--- config.mk ---
export PLATFORM = ihp-sg13g2
export DESIGN_NAME = ringosc_meas_ctrl
export DESIGN_NICKNAME = d
export VERILOG_FILES = /design/src/rtl/ringosc_pkg.sv /design/src/rtl/ringosc_sync.sv /design/src/rtl/ringosc_meas_ctrl.sv
export SDC_FILE = /design/constraint.sdc
export NUM_CORES = 1
export LEC_CHECK = 0
export BUFFER_PORTS_ARGS = -buffer_cell sg13g2_buf_2
export CAP_MARGIN = 20
export CORE_MARGIN = 20
export CORE_UTILIZATION = 65
export DETAILED_ROUTE_END_ITERATION = 10
export HOLD_SLACK_MARGIN = 0.02
export PLACE_DENSITY = 0.88
export SYNTH_ARGS = -nofsm -noshare
export SYNTH_HDL_FRONTEND = slang
export SYNTH_SLANG_ARGS = --single-unit
--- constraint.sdc ---
create_clock -name clk -period 2.5 [get_ports clk]
set_input_delay 0.25 -clock clk [delete_from_list [all_inputs] [get_ports clk]]
set_output_delay 0.25 -clock clk [all_outputs]
set_load 0.01 [all_outputs]
--- src/rtl/ringosc_pkg.sv ---
// ringosc_pkg: shared types and defaults for the ring-oscillator measurement
// controller (FSM state encoding, default widths, settle length, averaging shift).
package ringosc_pkg;

    typedef enum logic [1:0] {
        ST_IDLE   = 2'd0,
        ST_SETTLE = 2'd1,
        ST_COUNT  = 2'd2,
        ST_DONE   = 2'd3
    } ringosc_state_e;

    localparam int RINGOSC_CNT_W         = 16;
    localparam int RINGOSC_WIN_W         = 16;
    localparam int RINGOSC_SETTLE_CYCLES = 8;
    localparam int RINGOSC_SYNC_STAGES   = 2;

    // Averaging runs 2**RINGOSC_AVG_SHIFT windows and divides by shifting.
    localparam int RINGOSC_AVG_SHIFT     = 2;

endpackage : ringosc_pkg

--- src/rtl/ringosc_sync.sv ---
// ringosc_sync: brings the asynchronous divided oscillator output into the clk
// domain through a SYNC_STAGES flop chain, then emits a registered one-cycle
// pulse for every rising edge of the synchronized signal.
// Edge-to-pulse latency is SYNC_STAGES+1 clk cycles.
module ringosc_sync
    import ringosc_pkg::*;
#(
    parameter int SYNC_STAGES = RINGOSC_SYNC_STAGES
) (
    input  logic clk,
    input  logic rst_n,
    input  logic osc_i,
    output logic edge_o
);

    logic [SYNC_STAGES-1:0] sync_r;
    logic                   sync_d_r;

    // Synchronizer chain, delayed copy of its output and registered edge pulse
    always_ff @(posedge clk or negedge rst_n) begin
        if (!rst_n) begin
            sync_r   <= {SYNC_STAGES{1'b0}};
            sync_d_r <= 1'b0;
            edge_o   <= 1'b0;
        end else begin
            sync_r   <= {sync_r[SYNC_STAGES-2:0], osc_i};
            sync_d_r <= sync_r[SYNC_STAGES-1];
            edge_o   <= sync_r[SYNC_STAGES-1] & ~sync_d_r;
        end
    end

endmodule : ringosc_sync

--- src/rtl/ringosc_meas_ctrl.sv ---
// ringosc_meas_ctrl: measurement controller for the ring oscillator.
// On start it enables the oscillator, waits SETTLE_CYCLES, counts synchronized
// rising edges over win_len reference clocks, disables the oscillator and
// presents the saturating count with a one-cycle done pulse.
// Optional build macro RINGOSC_MEAS_AVG_EN: count four back-to-back windows
// into a wider accumulator and report the truncated average.
// SETTLE_CYCLES must be >= SYNC_STAGES+1 so the synchronizer is flushed before
// counting starts.
module ringosc_meas_ctrl
    import ringosc_pkg::*;
#(
    parameter int CNT_W         = RINGOSC_CNT_W,
    parameter int WIN_W         = RINGOSC_WIN_W,
    parameter int SETTLE_CYCLES = RINGOSC_SETTLE_CYCLES,
    parameter int SYNC_STAGES   = RINGOSC_SYNC_STAGES
) (
    input  logic             clk,
    input  logic             rst_n,
    input  logic             start_i,
    input  logic             abort_i,
    input  logic [WIN_W-1:0] win_len_i,
    input  logic             osc_i,
    output logic             osc_en_o,
    output logic             busy_o,
    output logic             done_o,
    output logic [CNT_W-1:0] count_o,
    output logic             ovf_o
);

    // One timer serves both the settle interval and the count window.
    localparam int SET_W = $clog2(SETTLE_CYCLES + 1);
    localparam int TMR_W = (WIN_W > SET_W) ? WIN_W : SET_W;

    localparam logic [CNT_W-1:0] CNT_MAX     = {CNT_W{1'b1}};
    localparam logic [TMR_W-1:0] SETTLE_LAST = TMR_W'(SETTLE_CYCLES - 1);

    ringosc_state_e   state_r,   state_s;
    logic [TMR_W-1:0] tmr_r,     tmr_s;
    logic [WIN_W-1:0] win_len_r, win_len_s;
    logic [CNT_W-1:0] cnt_r,     cnt_s;
    logic             ovf_r,     ovf_s;
    logic [CNT_W-1:0] cnt_inc_s;
    logic             ovf_inc_s;
    logic [CNT_W-1:0] res_cnt_s;
    logic             res_ovf_s;
    logic             win_end_s;
    logic             edge_s;

`ifdef RINGOSC_MEAS_AVG_EN
    localparam int                       ACC_W    = CNT_W + RINGOSC_AVG_SHIFT;
    localparam logic [RINGOSC_AVG_SHIFT-1:0] WIN_LAST = {RINGOSC_AVG_SHIFT{1'b1}};

    logic [ACC_W-1:0]             acc_r,     acc_s;
    logic [ACC_W-1:0]             acc_sum_s;
    logic [CNT_W-1:0]             acc_avg_s;
    logic [RINGOSC_AVG_SHIFT-1:0] win_idx_r, win_idx_s;
`endif

    ringosc_sync #(
        .SYNC_STAGES (SYNC_STAGES)
    ) u_sync (
        .clk    (clk),
        .rst_n  (rst_n),
        .osc_i  (osc_i),
        .edge_o (edge_s)
    );

    // Last cycle of the current count window (win_len_r is nonzero in COUNT)
    assign win_end_s = (tmr_r == (TMR_W'(win_len_r) - TMR_W'(1)));

    // Saturating increment of the edge counter for this cycle's edge pulse
    always_comb begin
        cnt_inc_s = cnt_r;
        ovf_inc_s = ovf_r;
        if (edge_s) begin
            if (cnt_r == CNT_MAX) begin
                ovf_inc_s = 1'b1;
            end else begin
                cnt_inc_s = cnt_r + CNT_W'(1);
            end
        end else begin
            cnt_inc_s = cnt_r;
            ovf_inc_s = ovf_r;
        end
    end

`ifdef RINGOSC_MEAS_AVG_EN
    // Window accumulation and truncating average of the four windows
    always_comb begin
        acc_sum_s = acc_r + ACC_W'(cnt_inc_s);
        acc_avg_s = acc_sum_s[ACC_W-1:RINGOSC_AVG_SHIFT];
    end
`endif

    // Next-state, datapath update and result selection
    always_comb begin
        state_s   = state_r;
        tmr_s     = tmr_r;
        win_len_s = win_len_r;
        cnt_s     = cnt_r;
        ovf_s     = ovf_r;
        res_cnt_s = count_o;
        res_ovf_s = ovf_o;
`ifdef RINGOSC_MEAS_AVG_EN
        acc_s     = acc_r;
        win_idx_s = win_idx_r;
`endif
        case (state_r)
            ST_IDLE: begin
                if (start_i) begin
                    win_len_s = win_len_i;
                    tmr_s     = TMR_W'(0);
                    cnt_s     = CNT_W'(0);
                    ovf_s     = 1'b0;
`ifdef RINGOSC_MEAS_AVG_EN
                    acc_s     = ACC_W'(0);
                    win_idx_s = {RINGOSC_AVG_SHIFT{1'b0}};
`endif
                    if (win_len_i != WIN_W'(0)) begin
                        state_s = ST_SETTLE;
                    end else begin
                        state_s   = ST_DONE;
                        res_cnt_s = CNT_W'(0);
                        res_ovf_s = 1'b0;
                    end
                end else begin
                    state_s = ST_IDLE;
                end
            end
            ST_SETTLE: begin
                if (abort_i) begin
                    state_s = ST_IDLE;
                end else if (tmr_r == SETTLE_LAST) begin
                    state_s = ST_COUNT;
                    tmr_s   = TMR_W'(0);
                end else begin
                    tmr_s = tmr_r + TMR_W'(1);
                end
            end
            ST_COUNT: begin
                cnt_s = cnt_inc_s;
                ovf_s = ovf_inc_s;
                if (abort_i) begin
                    // Abort wins over a coincident window end.
                    state_s = ST_IDLE;
                end else if (win_end_s) begin
`ifdef RINGOSC_MEAS_AVG_EN
                    acc_s = acc_sum_s;
                    tmr_s = TMR_W'(0);
                    cnt_s = CNT_W'(0);
                    if (win_idx_r == WIN_LAST) begin
                        state_s   = ST_DONE;
                        res_cnt_s = acc_avg_s;
                        res_ovf_s = ovf_inc_s;
                    end else begin
                        win_idx_s = win_idx_r + {{(RINGOSC_AVG_SHIFT-1){1'b0}}, 1'b1};
                    end
`else
                    state_s   = ST_DONE;
                    res_cnt_s = cnt_inc_s;
                    res_ovf_s = ovf_inc_s;
`endif
                end else begin
                    tmr_s = tmr_r + TMR_W'(1);
                end
            end
            ST_DONE: begin
                state_s = ST_IDLE;
            end
            default: begin
                state_s = ST_IDLE;
            end
        endcase
    end

    // State and datapath registers
    always_ff @(posedge clk or negedge rst_n) begin
        if (!rst_n) begin
            state_r   <= ST_IDLE;
            tmr_r     <= TMR_W'(0);
            win_len_r <= WIN_W'(0);
            cnt_r     <= CNT_W'(0);
            ovf_r     <= 1'b0;
`ifdef RINGOSC_MEAS_AVG_EN
            acc_r     <= ACC_W'(0);
            win_idx_r <= {RINGOSC_AVG_SHIFT{1'b0}};
`endif
        end else begin
            state_r   <= state_s;
            tmr_r     <= tmr_s;
            win_len_r <= win_len_s;
            cnt_r     <= cnt_s;
            ovf_r     <= ovf_s;
`ifdef RINGOSC_MEAS_AVG_EN
            acc_r     <= acc_s;
            win_idx_r <= win_idx_s;
`endif
        end
    end

    // Registered outputs decoded from the next state so they align with it
    always_ff @(posedge clk or negedge rst_n) begin
        if (!rst_n) begin
            osc_en_o <= 1'b0;
            busy_o   <= 1'b0;
            done_o   <= 1'b0;
            count_o  <= CNT_W'(0);
            ovf_o    <= 1'b0;
        end else begin
            osc_en_o <= (state_s == ST_SETTLE) || (state_s == ST_COUNT);
            busy_o   <= (state_s == ST_SETTLE) || (state_s == ST_COUNT);
            done_o   <= (state_s == ST_DONE);
            count_o  <= res_cnt_s;
            ovf_o    <= res_ovf_s;
        end
    end

endmodule : ringosc_meas_ctrl

### Word-level counts from Yosys, hierarchy flattened

Cells that the tools add are included.

* logic and storage cells: 71
* input bits: 21
* register bits after elaboration: 74

* add/subtract/negate cells: 3
* bitwise gates (word level): 2
* equality and inequality tests: 15
* reduce and logical (&&, ||, !) cells: 9
* muxes and demuxes: 30

Operator list (number)
* two-way mux 16 bit: 11
* case mux 16 bit (2 select lines): 2
* case mux 16 bit (3 select lines): 1
* adder 16 x 1 -> 16 bit, second input constant: 2
* == test 16 bit: 1
* == test 16 bit, second input constant: 1
* == test 16 x 3 -> 1 bit, second input constant: 1
* nonzero test 16 bit: 1
* subtractor 16 x 1 -> 16 bit, second input constant: 1
* two-way mux 2 bit: 6
* inequality test 2 bit, second input constant: 6
* AND reduction 5 bit: 2
* == test 2 bit, second input constant: 4
* case mux 2 bit (4 select lines): 1
* two-way mux 1 bit: 7
* == test 2 x 1 -> 1 bit, second input constant: 2
* case mux 1 bit (2 select lines): 2
* AND reduction 2 bit: 2
* nonzero test 3 bit: 1
* logical NOT 2 bit: 1
* nonzero test 2 bit: 1
* bitwise AND 1 bit: 1
* logical OR 1 bit: 1
* NOT 1 bit: 1

### Logic depth before layout (Yosys ltp)

Gate-level depths: netlist of the first run.

* depth after elaboration: 7
* gate-level depth with buffers: 11

### Hierarchy

Synthesis of the first run repeated with hierarchy kept, for this count alone.

* cell total of the unflattened synthesis: 494
* area total of the unflattened synthesis: 7979.4 µm²

By module, submodules not included
* ringosc_meas_ctrl: area an instance 7770.7 µm², cells an instance 489, instances 1
* ringosc_sync: area an instance 208.7 µm², cells an instance 5, instances 1

### Least setup slack after synthesis of the first run

OpenSTA, ideal clock, no wires.

* kind: register -> register
* start point: register win_len_r[0]
* end point: register count_o[11]
* period minus slack after synthesis: 1735 ps
* required time: 2378 ps
* cell stages (with the launch flop): 12
* arrival: 1613 ps
* slack: 765 ps
* setup time: 122 ps
* path through: dfrbpq_1 -> buf_16 -> or4_1 -> buf_4 -> nor4_1 -> mux2_1 -> nor4_2 -> nand4_1 -> a22oi_1 -> buf_8 -> buf_16 -> mux2_1

* cells in the longest elaborated chain, start to end: 4

Ends and longest elaborated chain
* from (decl): line ringosc_meas_ctrl.sv:39 `logic [WIN_W-1:0] win_len_r, win_len_s;`
* from (signal assigned): line ringosc_meas_ctrl.sv:191 `win_len_r <= win_len_s;`
* subtractor 16 x 1 -> 16 bit: line ringosc_meas_ctrl.sv:69 `assign win_end_s = (tmr_r == (TMR_W'(win_len_r) - TMR_W'(1)));`
* == test 16 bit: line ringosc_meas_ctrl.sv:69
* inequality test 2 bit (no source line)
* AND reduction 5 bit (no source line)
* to (signal assigned): line ringosc_meas_ctrl.sv:213 `count_o <= res_cnt_s;`
* to (decl): line ringosc_meas_ctrl.sv:26 `output logic [CNT_W-1:0] count_o,`

Every way passes these cells.
A chain may end at the register's enable or synchronous reset.

### Worst setup path after layout of the first run

* start point: register win_len_r[0]
* end point: register tmr_r[15]

* cells in the longest elaborated chain, start to end: 4

Ends and longest elaborated chain
* subtractor 16 x 1 -> 16 bit: line ringosc_meas_ctrl.sv:69
* == test 16 bit: line ringosc_meas_ctrl.sv:69
* inequality test 2 bit (no source line)
* AND reduction 5 bit (no source line)
* to (signal assigned): line ringosc_meas_ctrl.sv:190 `tmr_r <= tmr_s;`
* to (decl): line ringosc_meas_ctrl.sv:38 `logic [TMR_W-1:0] tmr_r, tmr_s;`

Every way passes these cells.

==> results of run 1 <==
## layout make-up
class | count | area, µm² | area share
inverter | 21 | 114 | 0.0134
clock buffer | 17 | 392 | 0.0460
clock inverter | 6 | 32.7 | 0.00383
multi-input combinational | 332 | 3740 | 0.438
sequential | 74 | 3630 | 0.425
timing repair buffer | 72 | 622 | 0.0730
## through the flow
step / utilization / hold WS, ns
floorplan: - / 0.184
global placement: 0.692 / 0.185
detailed placement: 0.692 / 0.184
CTS: 0.729 / 0.0669
global route: 0.729 / 0.0625
finish: 0.729 / 0.0847
## registers in the layout (all words and copies together), names as in the netlist
register / cells
ovf_o: 1
ovf_r: 1
busy_o: 1
count_o: 16
done_o: 1
cnt_r: 16
win_len_r: 16
tmr_r: 16
u_sync.sync_r: 2
state_r: 2
u_sync.edge_o: 1
u_sync.sync_d_r: 1
## path summary, 6_finish.rpt
| check | from | depth (start not counted) | endpoint | slack, ns |
|---|---|---|---|---|
| min in group asynchronous | rst_n | 1 | cnt_r[12]$_DFFE_PN0P_ | 0.17 |
| min | win_len_i[6] | 3 | win_len_r[6]$_DFFE_PN0P_ | 0.08 |
| max | win_len_r[0]$_DFFE_PN0P_ | 9 | tmr_r[15]$_DFFE_PN0P_ | 0.38 |
| max reg2reg | win_len_r[0]$_DFFE_PN0P_ | 9 | tmr_r[15]$_DFFE_PN0P_ | 0.38 |
| max in group asynchronous | rst_n | 4 | tmr_r[14]$_DFFE_PN0P_ | 1.64 |
| min reg2reg | u_sync.sync_r[0]$_DFF_PN0_ | 0 | u_sync.sync_r[1]$_DFF_PN0_ | 0.19 |
## metal layers
| metal | global-route usage | vias to the layer above | share of wire |
|---|---|---|---|
| Metal1 | - | 1820 | - |
| Metal3 | 0.139 | 139 | 0.47 |
| Metal2 | 0.222 | 1732 | 0.48 |
| Metal5 | 0 | - | 0 |
| Metal4 | 0.000411 | 0 | 0.051 |
## cells by family after synthesis
kind of cell | Yosys count
AO/OA/AOI/OAI | 97
AND/OR/NAND/NOR | 175
buffers and inverters | 67
flip-flops | 74
XOR/XNOR | 20
multiplexers | 40
## tightest hold or removal path, stage by stage
cell	delay (ns)
buf_2	0.06
nand2_1	0.03
o21ai_1	0.04
## cells in the final DEF, fill, tap and decap left out, drive strengths merged
cell type,count
nand3,17
and4,9
nand2b,8
nand4,10
nor4,14
a22oi,3
o21ai,39
mux2,39
a21oi,44
dlygate4sd3,1
or4,6
xor2,9
mux4,1
and3,6
or3,14
inv,27
nor2,25
xnor2,11
a21o,8
nand3b,5
a221oi,3
and2,5
dfrbpq,74
nand2,29
or2,4
nor3,18
nor2b,5
buf,88
## timing repair
action,CTS,global route
resized for setup,0,0
hold buffers,1,0
setup endpoints to repair,0,0
hold endpoints to repair,1,0
## report_power, final
group	switching [W]	internal (W)
combinational	0.000179	0.000169
clock	0.000314	0.000489
sequential	0.0000918	0.00173
total	0.000585	0.00239
==> metrics.txt, run 1 <==
mean routed wirelength per cell=27.0 µm; initial antenna violation count=0; Total GRT Usage=0.0881; mux share of post-synthesis cell area=0.0952; Synth cell types=34; Final Power=between 0.002 and 0.003 W; critical path startpoint category=register; CTS Buf Count=17; Metal2 wire length=6.78 mm; Synth Flop Type=dfrbpq_1; placed cell count=498; crit path max fanout=8; Mapped Avg Cell Area=16.9 µm²; main combinational cell family by area after synthesis=simple AND/OR/NAND/NOR gates; Power Density=approximately 350 nW/µm²; Max clock buf depth=2; path type of the worst setup path=reg -> reg; Leakage=~250 nW; Metal4 wire len=724 µm; ANT nets after route=0; Reg clk slew, reported paths=0.03 ns; Area growth, synth to finish=6.41%; first-pass GRT wire length=22.5 mm; xor and xnor area share after synthesis=0.0362; num rows=28; fin crit share=0.850; CP max-delay cell=or4_1; Hold Fails Final Rpt=0; Max stage delay on crit path=0.33 ns; cell count after synthesis=473; top-count cell post-synth=dfrbpq_1; post-layout min period=2.12 ns; synth cell count leaders=dfrbpq_1, a21oi_1, o21ai_1; Final Skew=0.00246 ns; Finish-stage setup viols=0; run status=finished, violations left; Buf+Inv Stages, Crit Path=2; post-synth top area share=0.453; Clk Latency, worst-skew pair=0.33 ns; maxcap violations=0; Routed WL=14.1 mm; Compound-Gate Fraction of Synth Area=0.116; Buffers on Ports=40; simple-gate share of the synthesized area=0.219; Die Ht=151 µm; family with the most delay on the worst path=simple AND/OR/NAND/NOR gates; Avg Vias per Cell=between 7 and 8; worst hold path type=in -> reg; largest net degree at the start of global routing=17; Slew Viols, Final=0; Worst-Margin Slew=0.434 ns; num ports=41; Syn. warnings=1; Total Neg Setup Slack=0 ns; worst setup margin=0.375 ns; placed cell areas=8080 µm²; failing checks=max-fanout violations; ANT cells=0; register area share after synthesis=0.453; 1st-iter DRT viols=about 290; GR Overflow Total=0; CTS tree=done; Synth Cell Area=8010 µm²; initial core utilization=0.685; core footprint=11700 µm²; RD Place Congestion=0.498; Max-slew headroom=0.827; Die Area=~23000 µm²; Filler cells=493; CP arrival=2.33 ns; Design Area, Final=approximately 8500 µm²; share of layout cells above drive strength 1=0.142; vias in the first global route=3545; pre-CTS setup slack=0.404 ns; final std cells w/o fill=between 500 and 600; Pre-antenna DRT Iters=4; Setup crit end kind=register; Well-Tap Cells=0; most used cell, CP=buf_1; Worst VDD drop=0.00494 V; WL Metal3=between 6 and 7 mm; Final #Nets=539; post-CTS setup repair buffer count=0; synth top area cells=dfrbpq_1, mux2_1, a21oi_1; DRC violation count after routing=0; vias=3691; clk root buf=buf_4; crit-path cells=or4_1 > nor3_1 > mux2_1 > a221oi_1 > and3_1 > buf_1 > buf_1 > or3_1 > a21oi_1; critical path required time=2.71 ns; max-fanout violation count=1; Mapped Nets=494; # clock sinks=74; Die W=~150 µm; Yosys top cell by area=dfrbpq_1; Max Freq=between 400 and 500 MHz; Max H-tree Level=4; Yosys reg bits=74; Post-DP HPWL=10.8 mm; RSZ-0062 raised after global routing=false
No activity file was read; power rests on OpenSTA's default activity.
==> inputs of run 2 (changes only) <==
--- a/config.mk
+++ b/config.mk
@@ -8,10 +8,10 @@
 export BUFFER_PORTS_ARGS = -buffer_cell sg13g2_buf_2
 export CAP_MARGIN = 20
 export CORE_MARGIN = 20
-export CORE_UTILIZATION = 65
+export CORE_UTILIZATION = 60
 export DETAILED_ROUTE_END_ITERATION = 10
 export HOLD_SLACK_MARGIN = 0.02
-export PLACE_DENSITY = 0.88
+export PLACE_DENSITY = 0.82
 export SYNTH_ARGS = -nofsm -noshare
 export SYNTH_HDL_FRONTEND = slang
 export SYNTH_SLANG_ARGS = --single-unit
==> constraint.sdc (replaced) <==
create_clock -name clk -period 1.98 [get_ports clk]
set_input_delay 0.198 -clock clk [delete_from_list [all_inputs] [get_ports clk]]
set_output_delay 0.198 -clock clk [all_outputs]
set_load 0.01 [all_outputs]
==> metrics.txt, run 2 (synthesized netlist as in run 1, its figures left out) <==
hold_sp=win_len_i[4]; Routed WL=14.2 mm (+0.52%); CTS tree=done; vias in the first global route=3638 (+2.6%); ANT nets after route=0 (unchanged); CTS resizes=0 (unchanged); Final Power=0.00377 W (+27%); ANT cells=0 (unchanged); num ports=41 (unchanged); Leakage=296 nW (+17%); Filler cells=610 (+24%); Util after Layout=0.685 (-0.0444); largest net degree at the start of global routing=17 (unchanged); first-pass GRT wire length=22.5 mm (about the same); core footprint=12600 µm² (+8.1%); Die Area=24200 µm² (+6.1%); failing checks=max-fanout violations; Max clock buf depth=2 (unchanged); Final #Nets=553 (+2.6%); Buffers on Ports=40 (unchanged); post-layout min period=1.87 ns (-0.258 ns); RD Place Congestion=0.493 (-1.0%); critical path startpoint category=register; max-fanout violation count=1 (unchanged); # clock sinks=74 (unchanged); initial core utilization=0.634 (-0.0512); Total GRT Usage=0.0817 (-0.00638); worst hold path type=in -> reg; Area growth, synth to finish=8.00%; Die Ht=156 µm (+3.0%); CP startpoint=win_len_r[2]$_DFFE_PN0P_; mean routed wirelength per cell=26.4 µm (-2.1%); setup slack, reg-to-reg=0.11 ns (-0.26 ns); initial antenna violation count=0 (unchanged); Post-DP HPWL=10.8 mm (about the same); Die W=156 µm (+3.0%); Total Neg Setup Slack=0 ns (unchanged); most common cell after layout, fill and taps aside=dfrbpq_1; Avg Vias per Cell=6.68 (-5.5%); clk root buf=buf_4; GR Overflow Total=0 (unchanged); num rows=29 (+3.6%); Slew Viols, Final=0 (unchanged); Finish-stage setup viols=0 (unchanged); Power Density=435 nW/µm² (+25%); Clk Latency, worst-skew pair=0.33 ns (about the same); commonest non-fill, non-tap cells in the layout=dfrbpq_1, a21oi_1, buf_2, buf_1, o21ai_1; run status=finished, violations left; reg2reg start=win_len_r[2]$_DFFE_PN0P_; Max Freq=536 MHz (+14%); Final Skew=0.00491 ns (+0.00245 ns); DRC violation count after routing=0 (unchanged); path type of the worst setup path=reg -> reg; critical path required time=2.19 ns (-0.52 ns); Max H-tree Level=4 (unchanged); Well-Tap Cells=0 (unchanged); Worst VDD drop=0.00943 V (+91%); maxcap violations=0 (unchanged); CP arrival=2.08 ns (-0.25 ns); crit path max fanout=8 (unchanged); 1st-iter DRT viols=292 (+1.4%); vias=3580 (-3.0%); Max-slew headroom=0.845 (+0.0184); CTS Buf Count=17 (unchanged); fin crit share=0.943 (+0.0931); Reg clk slew, reported paths=0.03 ns (about the same); Worst-Margin Slew=0.387 ns (-0.0462 ns); share of layout cells above drive strength 1=0.140 (-0.00184); Setup crit end kind=register; hold slack=0.0597 ns (-0.0250 ns); Pre-antenna DRT Iters=4 (unchanged); Hold Fails Final Rpt=0 (unchanged)
==> run 2: changes by cell type in the layout (fill, tap and decap cells not counted), sizes merged <==
cell and delta:
buf +12, dlygate4sd3 +2
==> run 2: power breakdown <==
group,switching (W),internal [W],total [W]
Clock,0.000391,0.000617,0.00101
Combinational,0.000245,0.000224,0.000470
Sequential,0.000106,0.00218,0.00229
==> run 2: area by class of cell <==
cell class                 instances  area, µm²  share of cell area
multi-input combinational        332       3740               0.432
inverter                          21        114              0.0132
clock inverter                     6       32.7             0.00378
sequential                        74       3630               0.419
clock buffer                      17        392              0.0453
timing repair buffer              86        749              0.0866
==> run 2: worst max-delay path: stages (launching register included) <==
cell      delay (ns)
dfrbpq_1        0.21
or4_1           0.27
nor4_1          0.21
mux2_1          0.23
nor4_2          0.10
nand4_1         0.14
a22oi_1         0.14
buf_8           0.12
buf_4           0.13
mux2_2          0.19
==> run 2: timing repair <==
item	4_1_cts	5_1_grt
setup buffers	0	3
endpoints found under the setup margin	0	7
endpoints found under the hold margin	2	1
hold buffers	2	1
==> run 2: per-stage QoR <==
stage / cells / instance area, µm² / worst slack, ns
after floorplan: 473 / 8010 / 0.245
after global placement: 507 / 8150 / 0.137
after detailed placement: 507 / 8150 / 0.130
after CTS: 532 / 8610 / 0.121
after global routing: 536 / 8650 / -0.0366
final: 536 / 8650 / 0.113
==> run 2: final timing paths <==
| kind | endpoint | cells past startpoint |
|---|---|---|
| hold reg to reg | u_sync.sync_r[1]$_DFF_PN0_ | 0 |
| setup / recovery | count_o[1]$_DFFE_PN0P_ | 9 |
| setup reg to reg | count_o[1]$_DFFE_PN0P_ | 9 |
| max in group asynchronous | tmr_r[5]$_DFFE_PN0P_ | 3 |
| hold / removal | win_len_r[4]$_DFFE_PN0P_ | 3 |
| min in group asynchronous | count_o[2]$_DFFE_PN0P_ | 1 |
==> run 2: routing by layer <==
| metal | vias to the layer above | routed length [µm] | GRT usage |
|---|---|---|---|
| Metal5 | - | 49 | 0 |
| Metal2 | 1623 | 6920 | 0.197 |
| Metal3 | 102 | 6590 | 0.136 |
| Metal1 | 1850 | - | - |
| Metal4 | 5 | 600 | 0.00134 |
